**src/rtl/hex_display_reader.sv**
```systemverilog
// Seven-segment monitor: decodes the eight active-low HEX buses back into a 32-bit value,
// publishes it once stable and checks that successive publishes step by +1.

module hex_seg_decode (
    input  logic [6:0] seg,
    output logic [3:0] nib,
    output logic       ok
);
    always_comb begin
        nib = 4'h0;
        ok  = 1'b1;
        case (seg)
            7'b1000000:             nib = 4'h0;
            7'b1111001, 7'b1111011: nib = 4'h1;
            7'b0100100:             nib = 4'h2;
            7'b0110000:             nib = 4'h3;
            7'b0011001:             nib = 4'h4;
            7'b0010010:             nib = 4'h5;
            7'b0000010:             nib = 4'h6;
            7'b1111000:             nib = 4'h7;
            7'b0000000:             nib = 4'h8;
            7'b0011000:             nib = 4'h9;
            7'b0001000:             nib = 4'ha;
            7'b0000011:             nib = 4'hb;
            7'b0100111:             nib = 4'hc;
            7'b0100001:             nib = 4'hd;
            7'b0000110:             nib = 4'he;
            7'b0001110:             nib = 4'hf;
            default:                ok  = 1'b0;
        endcase
    end
endmodule

module hex_display_reader #(
    parameter int STABLE_CYCLES = 2,
    parameter int PAUSE_CYCLES  = 8
) (
    input  logic        CLOCK_50,
    input  logic        resetn,
    input  logic [6:0]  HEX0,
    input  logic [6:0]  HEX1,
    input  logic [6:0]  HEX2,
    input  logic [6:0]  HEX3,
    input  logic [6:0]  HEX4,
    input  logic [6:0]  HEX5,
    input  logic [6:0]  HEX6,
    input  logic [6:0]  HEX7,
    output logic [31:0] value,
    output logic        value_valid,
    output logic [7:0]  digit_err,
    output logic        seq_err,
    output logic        paused,
    output logic [15:0] step_count,
    output logic [7:0]  jump_count
);
    localparam int SW = $clog2(STABLE_CYCLES + 1);
    localparam int IW = $clog2(PAUSE_CYCLES + 1);
    localparam logic [SW-1:0] STABLE_MAX = SW'(STABLE_CYCLES);
    localparam logic [IW-1:0] PAUSE_LAST = IW'(PAUSE_CYCLES - 1);

    typedef enum logic [1:0] {IDLE, TRACK, PAUSED} state_t;

    state_t          state;
    logic [7:0][6:0] hex_in, hex_q;
    logic [7:0][3:0] nib;
    logic [7:0]      ok;
    logic            samp_vld;
    logic [31:0]     cand, prev_cand;
    logic            cand_ok;
    logic [SW-1:0]   stab_cnt, stab_next;
    logic [IW-1:0]   idle_cnt;
    logic            publish, is_step;

    assign hex_in = {HEX7, HEX6, HEX5, HEX4, HEX3, HEX2, HEX1, HEX0};

    for (genvar i = 0; i < 8; i++) begin : g_dec
        hex_seg_decode u_dec (.seg(hex_q[i]), .nib(nib[i]), .ok(ok[i]));
    end

    // samp_vld masks the cleared sample registers until the first real sample lands
    assign cand    = nib;
    assign cand_ok = samp_vld & (&ok);
    assign is_step = (cand == value + 32'd1);

    always_comb begin
        stab_next = '0;
        if (!cand_ok)
            stab_next = '0;
        else if (cand != prev_cand)
            stab_next = SW'(1);
        else if (stab_cnt == STABLE_MAX)
            stab_next = stab_cnt;
        else
            stab_next = stab_cnt + SW'(1);
    end

    assign publish = (stab_next == STABLE_MAX) && ((state == IDLE) || (cand != value));

    always_ff @(posedge CLOCK_50 or negedge resetn) begin
        if (!resetn) begin
            hex_q       <= '0;
            samp_vld    <= 1'b0;
            prev_cand   <= '0;
            stab_cnt    <= '0;
            idle_cnt    <= '0;
            state       <= IDLE;
            value       <= '0;
            value_valid <= 1'b0;
            digit_err   <= '0;
            seq_err     <= 1'b0;
            paused      <= 1'b0;
            step_count  <= '0;
            jump_count  <= '0;
        end else begin
            hex_q       <= hex_in;
            samp_vld    <= 1'b1;
            prev_cand   <= cand;
            stab_cnt    <= stab_next;
            digit_err   <= samp_vld ? ~ok : 8'h00;
            value_valid <= publish;
            seq_err     <= 1'b0;
            if (publish) begin
                value    <= cand;
                idle_cnt <= '0;
                paused   <= 1'b0;
                state    <= TRACK;
                if (state != IDLE) begin
                    if (is_step) begin
                        if (step_count != 16'hFFFF) step_count <= step_count + 16'd1;
                    end else begin
                        seq_err <= 1'b1;
                        if (jump_count != 8'hFF) jump_count <= jump_count + 8'd1;
                    end
                end
            end else begin
                case (state)
                    TRACK: begin
                        idle_cnt <= idle_cnt + IW'(1);
                        if (idle_cnt == PAUSE_LAST) begin
                            state  <= PAUSED;
                            paused <= 1'b1;
                        end
                    end
                    default: ;
                endcase
            end
        end
    end
endmodule
```
**config.mk**
```make
export PLATFORM = asap7
export DESIGN_NAME = hex_display_reader
export DESIGN_NICKNAME = d
export VERILOG_FILES = /design/src/rtl/hex_display_reader.sv
export SDC_FILE = /design/constraint.sdc
export NUM_CORES = 1
export LEC_CHECK = 0
export BUFFER_PORTS_ARGS = -buffer_cell BUFx2_ASAP7_75t_R
export CORE_MARGIN = 1.2
export CORE_UTILIZATION = 35
export CORNER = WC
export CTS_CLUSTER_DIAMETER = 15
export DETAILED_ROUTE_END_ITERATION = 10
export MAX_ROUTING_LAYER = M5
export PLACE_DENSITY = 0.55
export SLEW_MARGIN = 40
export SYNTH_ARGS = -nofsm -noshare
export SYNTH_HDL_FRONTEND = slang
export SYNTH_HIERARCHICAL = 1
export SYNTH_MINIMUM_KEEP_SIZE = 0
export SYNTH_SLANG_ARGS = --single-unit
```
**constraint.sdc**
```tcl
# times in ps, capacitances in fF
create_clock -name CLOCK_50 -period 1680 [get_ports CLOCK_50]
set_input_delay 420 -clock CLOCK_50 [delete_from_list [all_inputs] [get_ports CLOCK_50]]
set_output_delay 420 -clock CLOCK_50 [all_outputs]
set_load 2 [all_outputs]
```
==> results.toml, run 1 <==
[worst_setup_path]
crit_top_cell = "OR5x1"
worstSetupPathType = "reg -> reg"
crit_chain = "INVx1, NOR3x2, AND4x2, AND2x2, OR5x1, OR3x1, XNOR2x2, OR4x1, OR5x1, OR5x1, INVx1, OR3x1, BUFx2, OA21x2"
slowest_delay_ps = 99
crit_slowest_cell = "BUFx2"
cpLargestDelayFamily = "simple AND/OR/NAND/NOR gates"
required_ps = 1763
worst-path-buf-inv = 3
crit_path_start_kind = "flop"
end_kind = "flop"
cp_data_arrival_time_ps = 1099
crit_path_max_fanout = 17

[sta]
hold_ws_ps = 90.75
hold_viol = 0
min_period_over_period_pct = 60.50
grt_setup_unrepaired = "no"
fin_ws_ps = 663.7
fmax_ghz = 0.9839
tightestPinTransition_ps = 177.5
relSlewSlack_pct = 44.52
tns_ps = 0
setup_viol = 0
drv_slew = 0
skew_ps = 8.926
finalCriticalPeriod_ps = 1016

[floorplanning]
coreArea_um2 = 468.9
die_area_um2 = 585.1
die_h_um = 24.19
pin_count = 125
die_w_um = 24.19
start_util_pct = 35.44
rows = 80

[cells_and_area]
final_nets = 1500
n_fill_cell = 2344
final_common_cell = "INVx1"
syn2layout_area_growth_pct = 13.52
finalNonFillerCells = 1615
drive_gt1_share_pct = 34.50
antennaDiodeCount = 0
fin_area_um2 = 188.6
final_cell_mix = "184 x INVx1, 164 x TIEHIx1, 163 x DFFASRHQNx1"
post-route-util_pct = 40.23

[detailed_routing]
wl_um = 3810
initialDrtViolationCount = 318
ant_nets = 0
drt_first_pass_iters = 4
drcViolationCount = 0
wire_per_inst_um = 2.359
via_per_inst = 7.274
num_vias = 11747

[placed_design]
post-place-cells = 1578
hpwl_um = 2969
port_buffers = 124
place_area_um2 = 180.8
gp_congestion = 0.6950
preCtsSetupSlack_ps = 684.0

[worst_hold_path]
min_path_type = "reg -> reg"

[synth]
syn_area_um2 = 166.2
seq_area_frac_synth_pct = 37.19
async_flop_share_pct = 100.0
yosysWarningCount = 40
synthFlopType = "DFFASRHQNx1"
synth_seq_cells = 163
yosysUniqueCellTypes = 46
avgSynthCellArea_um2 = 0.1412
synthCells = 1177

[power]
seqPwrFrac_pct = 31.0
powerDensity_mw_per_mm2 = 1080
p_leak_nw = 2202
total_power_mw = 0.2037
ir_drop_mv = 0.9320
p_sw_share_pct = 30.58
pwr-share-clk_pct = 50.3
internal_power_mw = 0.1392
power_frac_comb_pct = 18.6
power_switching_mw = 0.06229

[global_route]
grt_pass1_wl_um = 5833
grt_max_degree = 49
grt_usage_pct = 10.28
overflow = 0
first_global_vias = 10764

[clock_network]
cts_buffer_depth = 2
cts_resized = 0
cts_hold_buffers = 0
cts_made_buffers = 17
clock_tree.root_cell = "BUFx8"
cts_setup_buffers = 0
clock_latency_ps = 119
clk_pin_slew_worst_paths_ps = 19
htreeDepth = 4
cts.sinks = 163
cts_tree = "done"

[run_status]
status = "complete, no violations"

[run]
drv_cap = 0
synthesized netlist by cell type, types with 37 or more instances:
cell type	number	share of area, %
OR4x1	37	2.3
AO21x1	44	2.3
AND2x2	45	2.4
OR2x2	54	2.8
XNOR2x2	46	4.4
DFFASRHQNx1	163	37
INVx1	184	4.8
OA21x2	46	2.8
AND5x1	51	3.6
OR3x1	48	2.5
NOR2x1	76	4.0
AND3x1	41	2.2
power groups by stage:
| stage | combinational [mW] | sequential [mW] | clock, mW |
|---|---|---|---|
| 4_1_cts | 0.0369 | 0.0633 | 0.105 |
| 6_report | 0.0380 | 0.0632 | 0.102 |
| 3_3_place_gp | 0.0364 | 0.0644 | 0 |
| 5_1_grt | 0.0399 | 0.0633 | 0.108 |
| 3_5_place_dp | 0.0368 | 0.0644 | 0 |
| 2_1_floorplan | 0.0323 | 0.0642 | 0 |
state kept, by name, summed over array words and instances, names as in the netlist:
name,count
value,32
seq_err,1
samp_vld,1
step_count,16
hex_q,56
idle_cnt,4
state,1
paused,1
value_valid,1
jump_count,8
digit_err,8
stab_cnt,2
prev_cand,32
routing by layer:
layer	global-route usage (%)	vias to the layer above	wire (µm)
M1	-	4435	-
M2	17.58	6604	1465
M3	16.12	600	1934
M4	2.679	108	295
M5	2.147	0	114
M6	-	0	0
M7	-	-	0
layout make-up:
type	count	area [µm²]	share of cell area [%]
repair buffers	137	11.23	5.952
inverters	184	8.048	4.267
multi-input cells	775	88.78	47.07
tie cells	164	7.173	3.803
clock buffers	22	6.065	3.216
well taps	160	4.666	2.474
clock inverters	10	0.8748	0.4638
flip-flops and latches	163	61.79	32.76
final timing paths:
path	startpoint	endpoint	slack, ps	cells past startpoint
setup / recovery	hex_q[39]$_DFF_PN0_	value[8]$_DFFE_PN0P_	664	14
hold / removal	step_count[7]$_DFFE_PN0P_	step_count[7]$_DFFE_PN0P_	91	1
setup reg to reg	hex_q[39]$_DFF_PN0_	value[8]$_DFFE_PN0P_	664	14
hold reg to reg	step_count[7]$_DFFE_PN0P_	step_count[7]$_DFFE_PN0P_	91	1
max in group asynchronous	resetn	value[16]$_DFFE_PN0P_	1120	4
min in group asynchronous	resetn	hex_q[18]$_DFF_PN0_	296	1
logic make-up after synthesis:
group | Yosys count | synth area share (%)
other | 1 | 0.02633
AND/OR/NAND/NOR | 504 | 31.64
flip-flops | 163 | 37.19
XOR/XNOR | 104 | 10.25
buffers and inverters | 238 | 9.354
AO/OA/AOI/OAI | 167 | 11.54
(Power assumes the default switching activity.)
==> run 2, diff against run 1 <==
--- a/config.mk
+++ b/config.mk
@@ -12,7 +12,7 @@
 export CTS_CLUSTER_DIAMETER = 15
 export DETAILED_ROUTE_END_ITERATION = 10
 export MAX_ROUTING_LAYER = M5
-export PLACE_DENSITY = 0.55
+export PLACE_DENSITY = 0.57
 export SLEW_MARGIN = 40
 export SYNTH_ARGS = -nofsm -noshare
 export SYNTH_HDL_FRONTEND = slang
==> constraint.sdc (replaced) <==
# times in ps, capacitances in fF
create_clock -name CLOCK_50 -period 885 [get_ports CLOCK_50]
set_input_delay 221.25 -clock CLOCK_50 [delete_from_list [all_inputs] [get_ports CLOCK_50]]
set_output_delay 221.25 -clock CLOCK_50 [all_outputs]
set_load 2 [all_outputs]
==> run 2 against run 1 <==
- die area unchanged
- core utilization is 1.0 points higher
- setup slack got worse by 650 ps
- cell count increased by 3.8%
- clock-buffer cell count did not move
- maximum frequency up 17%
- clock skew grew 0.55 ps
- sequential power up 90%
- critical path depth grew 1
==> results.toml, run 2 (synthesis results as in run 1) <==
[run_status]
status = "complete, no violations"

[detailed_routing]
wire_per_inst_um = 2.334
initialDrtViolationCount = 221
wl_um = 3911
route.m4.wl_um = 328
via_per_inst = 7.248
wl_m3_um = 1954
ant_nets = 0
drt_first_pass_iters = 4
dr.max_layer_used = "M5"
num_vias = 12147
wl_m2_um = 1502
drcViolationCount = 0

[power]
powerDensity_mw_per_mm2 = 2012
p_leak_nw = 2281
total_power_mw = 0.3891
ir_drop_mv = 1.510

[floorplanning]
pin_count = 125
start_util_pct = 35.44
rows = 80
die_w_um = 24.19
die_area_um2 = 585.1
die_h_um = 24.19
coreArea_um2 = 468.9

[cells_and_area]
finalNonFillerCells = 1676
drive_gt1_share_pct = 37.40
top_register = "hex_q"
largest_register_ffs = 56
antennaDiodeCount = 0
fin_area_um2 = 193.4
syn2layout_area_growth_pct = 16.39
final_cell_mix = "183 x INVx1, 183 x BUFx2, 164 x TIEHIx1"
top_regs = "hex_q: 56 flops, prev_cand: 32 flops, value: 32 flops"
n_fill_cell = 2394
final_nets = 1561

[worst_setup_path]
crit_path_max_fanout = 14
required_ps = 965
end_kind = "flop"
crit_path_start_kind = "flop"
cp_data_arrival_time_ps = 950
reg2reg_from = "hex_q[51]$_DFF_PN0_"
worstSetupPathType = "reg -> reg"
worstSetupStartpoint = "hex_q[51]$_DFF_PN0_"

[global_route]
grt_usage_pct = 10.58
grt_max_degree = 79
first_global_vias = 10975
grt_pass1_wl_um = 6009
overflow = 0

[run]
drv_cap = 0

[sta]
fmax_ghz = 1.150
relSlewSlack_pct = 47.19
tightestPinTransition_ps = 169.0
setup_viol = 0
fin_ws_ps = 15.58
skew_ps = 9.471
grt_setup_unrepaired = "yes"
hold_viol = 0
drv_slew = 0
min_period_over_period_pct = 98.24
finalCriticalPeriod_ps = 869.4

[worst_hold_path]
min_from = "step_count[7]$_DFFE_PN0P_"
min_path_type = "reg -> reg"

[placed_design]
hpwl_um = 3119
port_buffers = 124
place_area_um2 = 184.8
preCtsSetupSlack_ps = 12.01
post-place-cells = 1638
gp_congestion = 0.6418

[clock_network]
clock_tree.root_cell = "BUFx8"
cts_made_buffers = 17
clock_latency_ps = 119
cts_hold_buffers = 0
cts_buffer_depth = 2
cts_tree = "done"
cts.sinks = 163
htreeDepth = 4
cts_resized = 0
cts_setup_buffers = 0
clk_pin_slew_worst_paths_ps = 19
run 2: cell count changes in the layout (fill, tap and decap cells not counted), sizes merged:
| cell | delta |
|---|---|
| BUF | +61 |
run 2: layout make-up:
type                       instances  area (µm²)  share of cell area, %
sequential                       163       61.79                  31.95
timing repair buffer             198       15.59                  8.059
clock buffer                      22       6.182                  3.197
inverter                         184       8.063                  4.169
tie                              164       7.173                  3.709
clock inverter                    10      0.8894                 0.4599
tap                              160       4.666                  2.413
multi-input combinational        775       89.04                  46.04
run 2: final timing paths:
path / endpoint / slack, ps / cells past startpoint
setup / recovery: step_count[11]$_DFFE_PN0P_ / 16 / 15
hold / removal: step_count[7]$_DFFE_PN0P_ / 90 / 1
setup reg to reg: step_count[11]$_DFFE_PN0P_ / 16 / 15
hold reg to reg: step_count[7]$_DFFE_PN0P_ / 90 / 1
max in group asynchronous: digit_err[6]$_DFF_PN0_ / 561 / 5
min in group asynchronous: step_count[8]$_DFFE_PN0P_ / 102 / 1
run 2: critical path, cell delays in order, from the launching register on:
cell,delay [ps]
DFFASRHQNx1,85
INVx1,46
INVx1,43
AND3x1,39
AND4x2,34
OR5x1,66
OR3x2,79
AOI22x1,29
OA211x2,43
AND5x1,62
AND5x1,73
AND4x1,50
BUFx5,47
AND4x1,50
AND3x1,44
XNOR2x1,34
run 2: power by group:
group	internal (mW)	leakage, nW	switching [mW]	total [mW]
clock	0.121	147	0.0751	0.196
combinational	0.0305	1790	0.0413	0.0736
sequential	0.117	340	0.00233	0.120
total	0.268	2280	0.119	0.389
run 2: metrics by stage:
step           util, %  setup TNS [ps]  hold slack [ps]
2_1_floorplan        -               0            86.19
3_3_place_gp     39.41               0            90.10
3_5_place_dp     39.41               0            91.32
4_1_cts          40.92               0            91.39
5_1_grt          41.24          -7.787            92.58
6_report         41.24               0            89.87
run 2: layer usage:
metal | vias up | GRT usage [%]
M1 | 4557 | -
M2 | 6794 | 18.44
M3 | 672 | 16.27
M4 | 124 | 2.850
M5 | 0 | 2.174
M6 | 0 | -
M7 | - | -
==> run 3, diff against run 2 <==
--- a/config.mk
+++ b/config.mk
@@ -7,12 +7,12 @@
 export LEC_CHECK = 0
 export BUFFER_PORTS_ARGS = -buffer_cell BUFx2_ASAP7_75t_R
 export CORE_MARGIN = 1.2
-export CORE_UTILIZATION = 35
+export CORE_UTILIZATION = 25
 export CORNER = WC
 export CTS_CLUSTER_DIAMETER = 15
 export DETAILED_ROUTE_END_ITERATION = 10
 export MAX_ROUTING_LAYER = M5
-export PLACE_DENSITY = 0.57
+export PLACE_DENSITY = 0.45
 export SLEW_MARGIN = 40
 export SYNTH_ARGS = -nofsm -noshare
 export SYNTH_HDL_FRONTEND = slang
==> run 3 against run 2 <==
- critical endpoint is now value[16]$_DFFE_PN0P_
- highest routed layer unchanged
- register-to-register slack gained 9 ps
- sequential cell count did not move
- critical path type unchanged
- power rose by 0.97%
- global-route usage is 2.1 points lower
==> results.toml, run 3 (synthesis results as in run 1) <==
[placed_design]
port_buffers = 124
preCtsSetupSlack_ps = 17.24
gp_congestion = 0.6784
hpwl_um = 3331

[worst_setup_path]
worstSetupPathType = "reg -> reg"
end_kind = "flop"
required_ps = 968
crit_path_max_fanout = 21
crit_path_start_kind = "flop"
reg2reg_to = "value[16]$_DFFE_PN0P_"
r2r_cells = 14
rrSetupSlack_ps = 25
cp_data_arrival_time_ps = 943
reg2reg_from = "hex_q[38]$_DFF_PN0_"

[global_route]
first_global_vias = 11046
grt_usage_pct = 8.479
grt_pass1_wl_um = 6427
grt_max_degree = 59
overflow = 0

[floorplanning]
pin_count = 125
start_util_pct = 25.47
die_h_um = 28.18
die_w_um = 28.18
die_area_um2 = 794.1
rows = 94
coreArea_um2 = 652.4

[sta]
min_period_over_period_pct = 97.18
grt_setup_unrepaired = "no"
tns_ps = 0
hold_viol = 0
drv_slew = 0
hold_ws_ps = 90.58
finalCriticalPeriod_ps = 860.1
tightestPinTransition_ps = 171.9
setup_viol = 0
skew_ps = 14.02
relSlewSlack_pct = 46.27
fmax_ghz = 1.163
fin_ws_ps = 24.93

[cells_and_area]
final_common_cell = "INVx1"
seqCellArea_um2 = 61.79
syn2layout_area_growth_pct = 17.87
top_register = "hex_q"
drive_gt1_share_pct = 37.50
final_cell_mix = "181 x INVx1, 179 x BUFx2, 164 x TIEHIx1"
post-route-util_pct = 30.02
multiInputGateArea_um2 = 88.95
antennaDiodeCount = 0
largest_register_ffs = 56
n_fill_cell = 3040
top_regs = "hex_q: 56 flops, prev_cand: 32 flops, value: 32 flops"
final_nets = 1557

[run_status]
status = "complete, no violations"

[power]
ir_drop_mv = 1.429
p_leak_nw = 2280
total_power_mw = 0.3929
powerDensity_mw_per_mm2 = 2006

[detailed_routing]
drt_first_pass_iters = 4
initialDrtViolationCount = 293
num_vias = 12095
wire_per_inst_um = 2.439
drcViolationCount = 0
ant_nets = 0
via_per_inst = 6.919
wl_um = 4263

[worst_hold_path]
whs_path_depth = 1
hold_end = "step_count[8]$_DFFE_PN0P_"
min_path_type = "reg -> reg"
min_from = "step_count[8]$_DFFE_PN0P_"

[clock_network]
cts.sinks = 163
clk_pin_slew_worst_paths_ps = 20
clock_latency_ps = 123
cts_buffer_depth = 2
clock_tree.root_cell = "BUFx8"
cts_made_buffers = 17
htreeDepth = 4
cts_tree = "done"

[run]
drv_cap = 0
## run 3: cell count changes in the layout (fill, tap and decap cells not counted), sizes merged
cell,delta
BUF,-5
CKINVDC,+2
INV,-1
## run 3: area by class of cell
cell class | count | share of cell area (%)
sequential | 163 | 31.55
timing repair buffer | 194 | 7.906
tap | 236 | 3.514
multi-input combinational | 775 | 45.42
inverter | 184 | 4.132
clock buffer | 21 | 3.045
tie | 164 | 3.663
clock inverter | 11 | 0.7742
## run 3: timing repair
item,4_1_cts,5_1_grt
setup endpoints to repair,0,36
gates resized for setup,0,10
setup buffers,0,0
hold buffers,0,0
## run 3: routing by layer
metal	up-vias	global-route usage, %	routed length, µm	part of all wire [%]
M4	104	1.860	270	6.3
M6	0	-	0	0
M5	0	1.911	139	3.3
M2	6841	15.20	1761	41
M1	4547	-	-	-
M3	603	12.86	2091	49
M7	-	-	0	0
## run 3: worst max-delay path, stage by stage, from the launching register on
cell and delay [ps]:
DFFASRHQNx1 85, INVx1 45, INVx1 42, AND3x1 34, OA211x2 47, OR3x1 53, AO21x2 56, XNOR2x2 45
OR4x1 54, OR5x1 83, OR4x1 92, NOR3x1 33, BUFx3 70, OR2x2 48, OA21x2 31
## run 3: power by group
group	switching [mW]	internal [mW]
clock network	0.0806	0.119
registers	0.00245	0.117
logic	0.0413	0.0308
total	0.124	0.266
## run 3: how the worst max path moves through the flow
| stage | from | endpoint | slack [ps] | cells after the start |
|---|---|---|---|---|
| detailed placement | hex_q[10]$_DFF_PN0_ | step_count[11]$_DFFE_PN0P_ | 17 | 15 |
| floorplan | hex_q[35]$_DFF_PN0_ | step_count[1]$_DFFE_PN0P_ | 30 | 15 |
| CTS | hex_q[38]$_DFF_PN0_ | step_count[1]$_DFFE_PN0P_ | 10 | 14 |
| global placement | hex_q[10]$_DFF_PN0_ | step_count[11]$_DFFE_PN0P_ | 19 | 15 |
| finish | hex_q[38]$_DFF_PN0_ | value[16]$_DFFE_PN0P_ | 25 | 14 |
| global route | hex_q[10]$_DFF_PN0_ | step_count[11]$_DFFE_PN0P_ | 1 | 15 |
## run 3: metrics by stage
step / area (µm²) / cells
floorplan: 173.3 / 1340
global placement: 186.8 / 1710
detailed placement: 186.8 / 1710
CTS: 194.2 / 1742
global route: 195.9 / 1748
finish: 195.9 / 1748
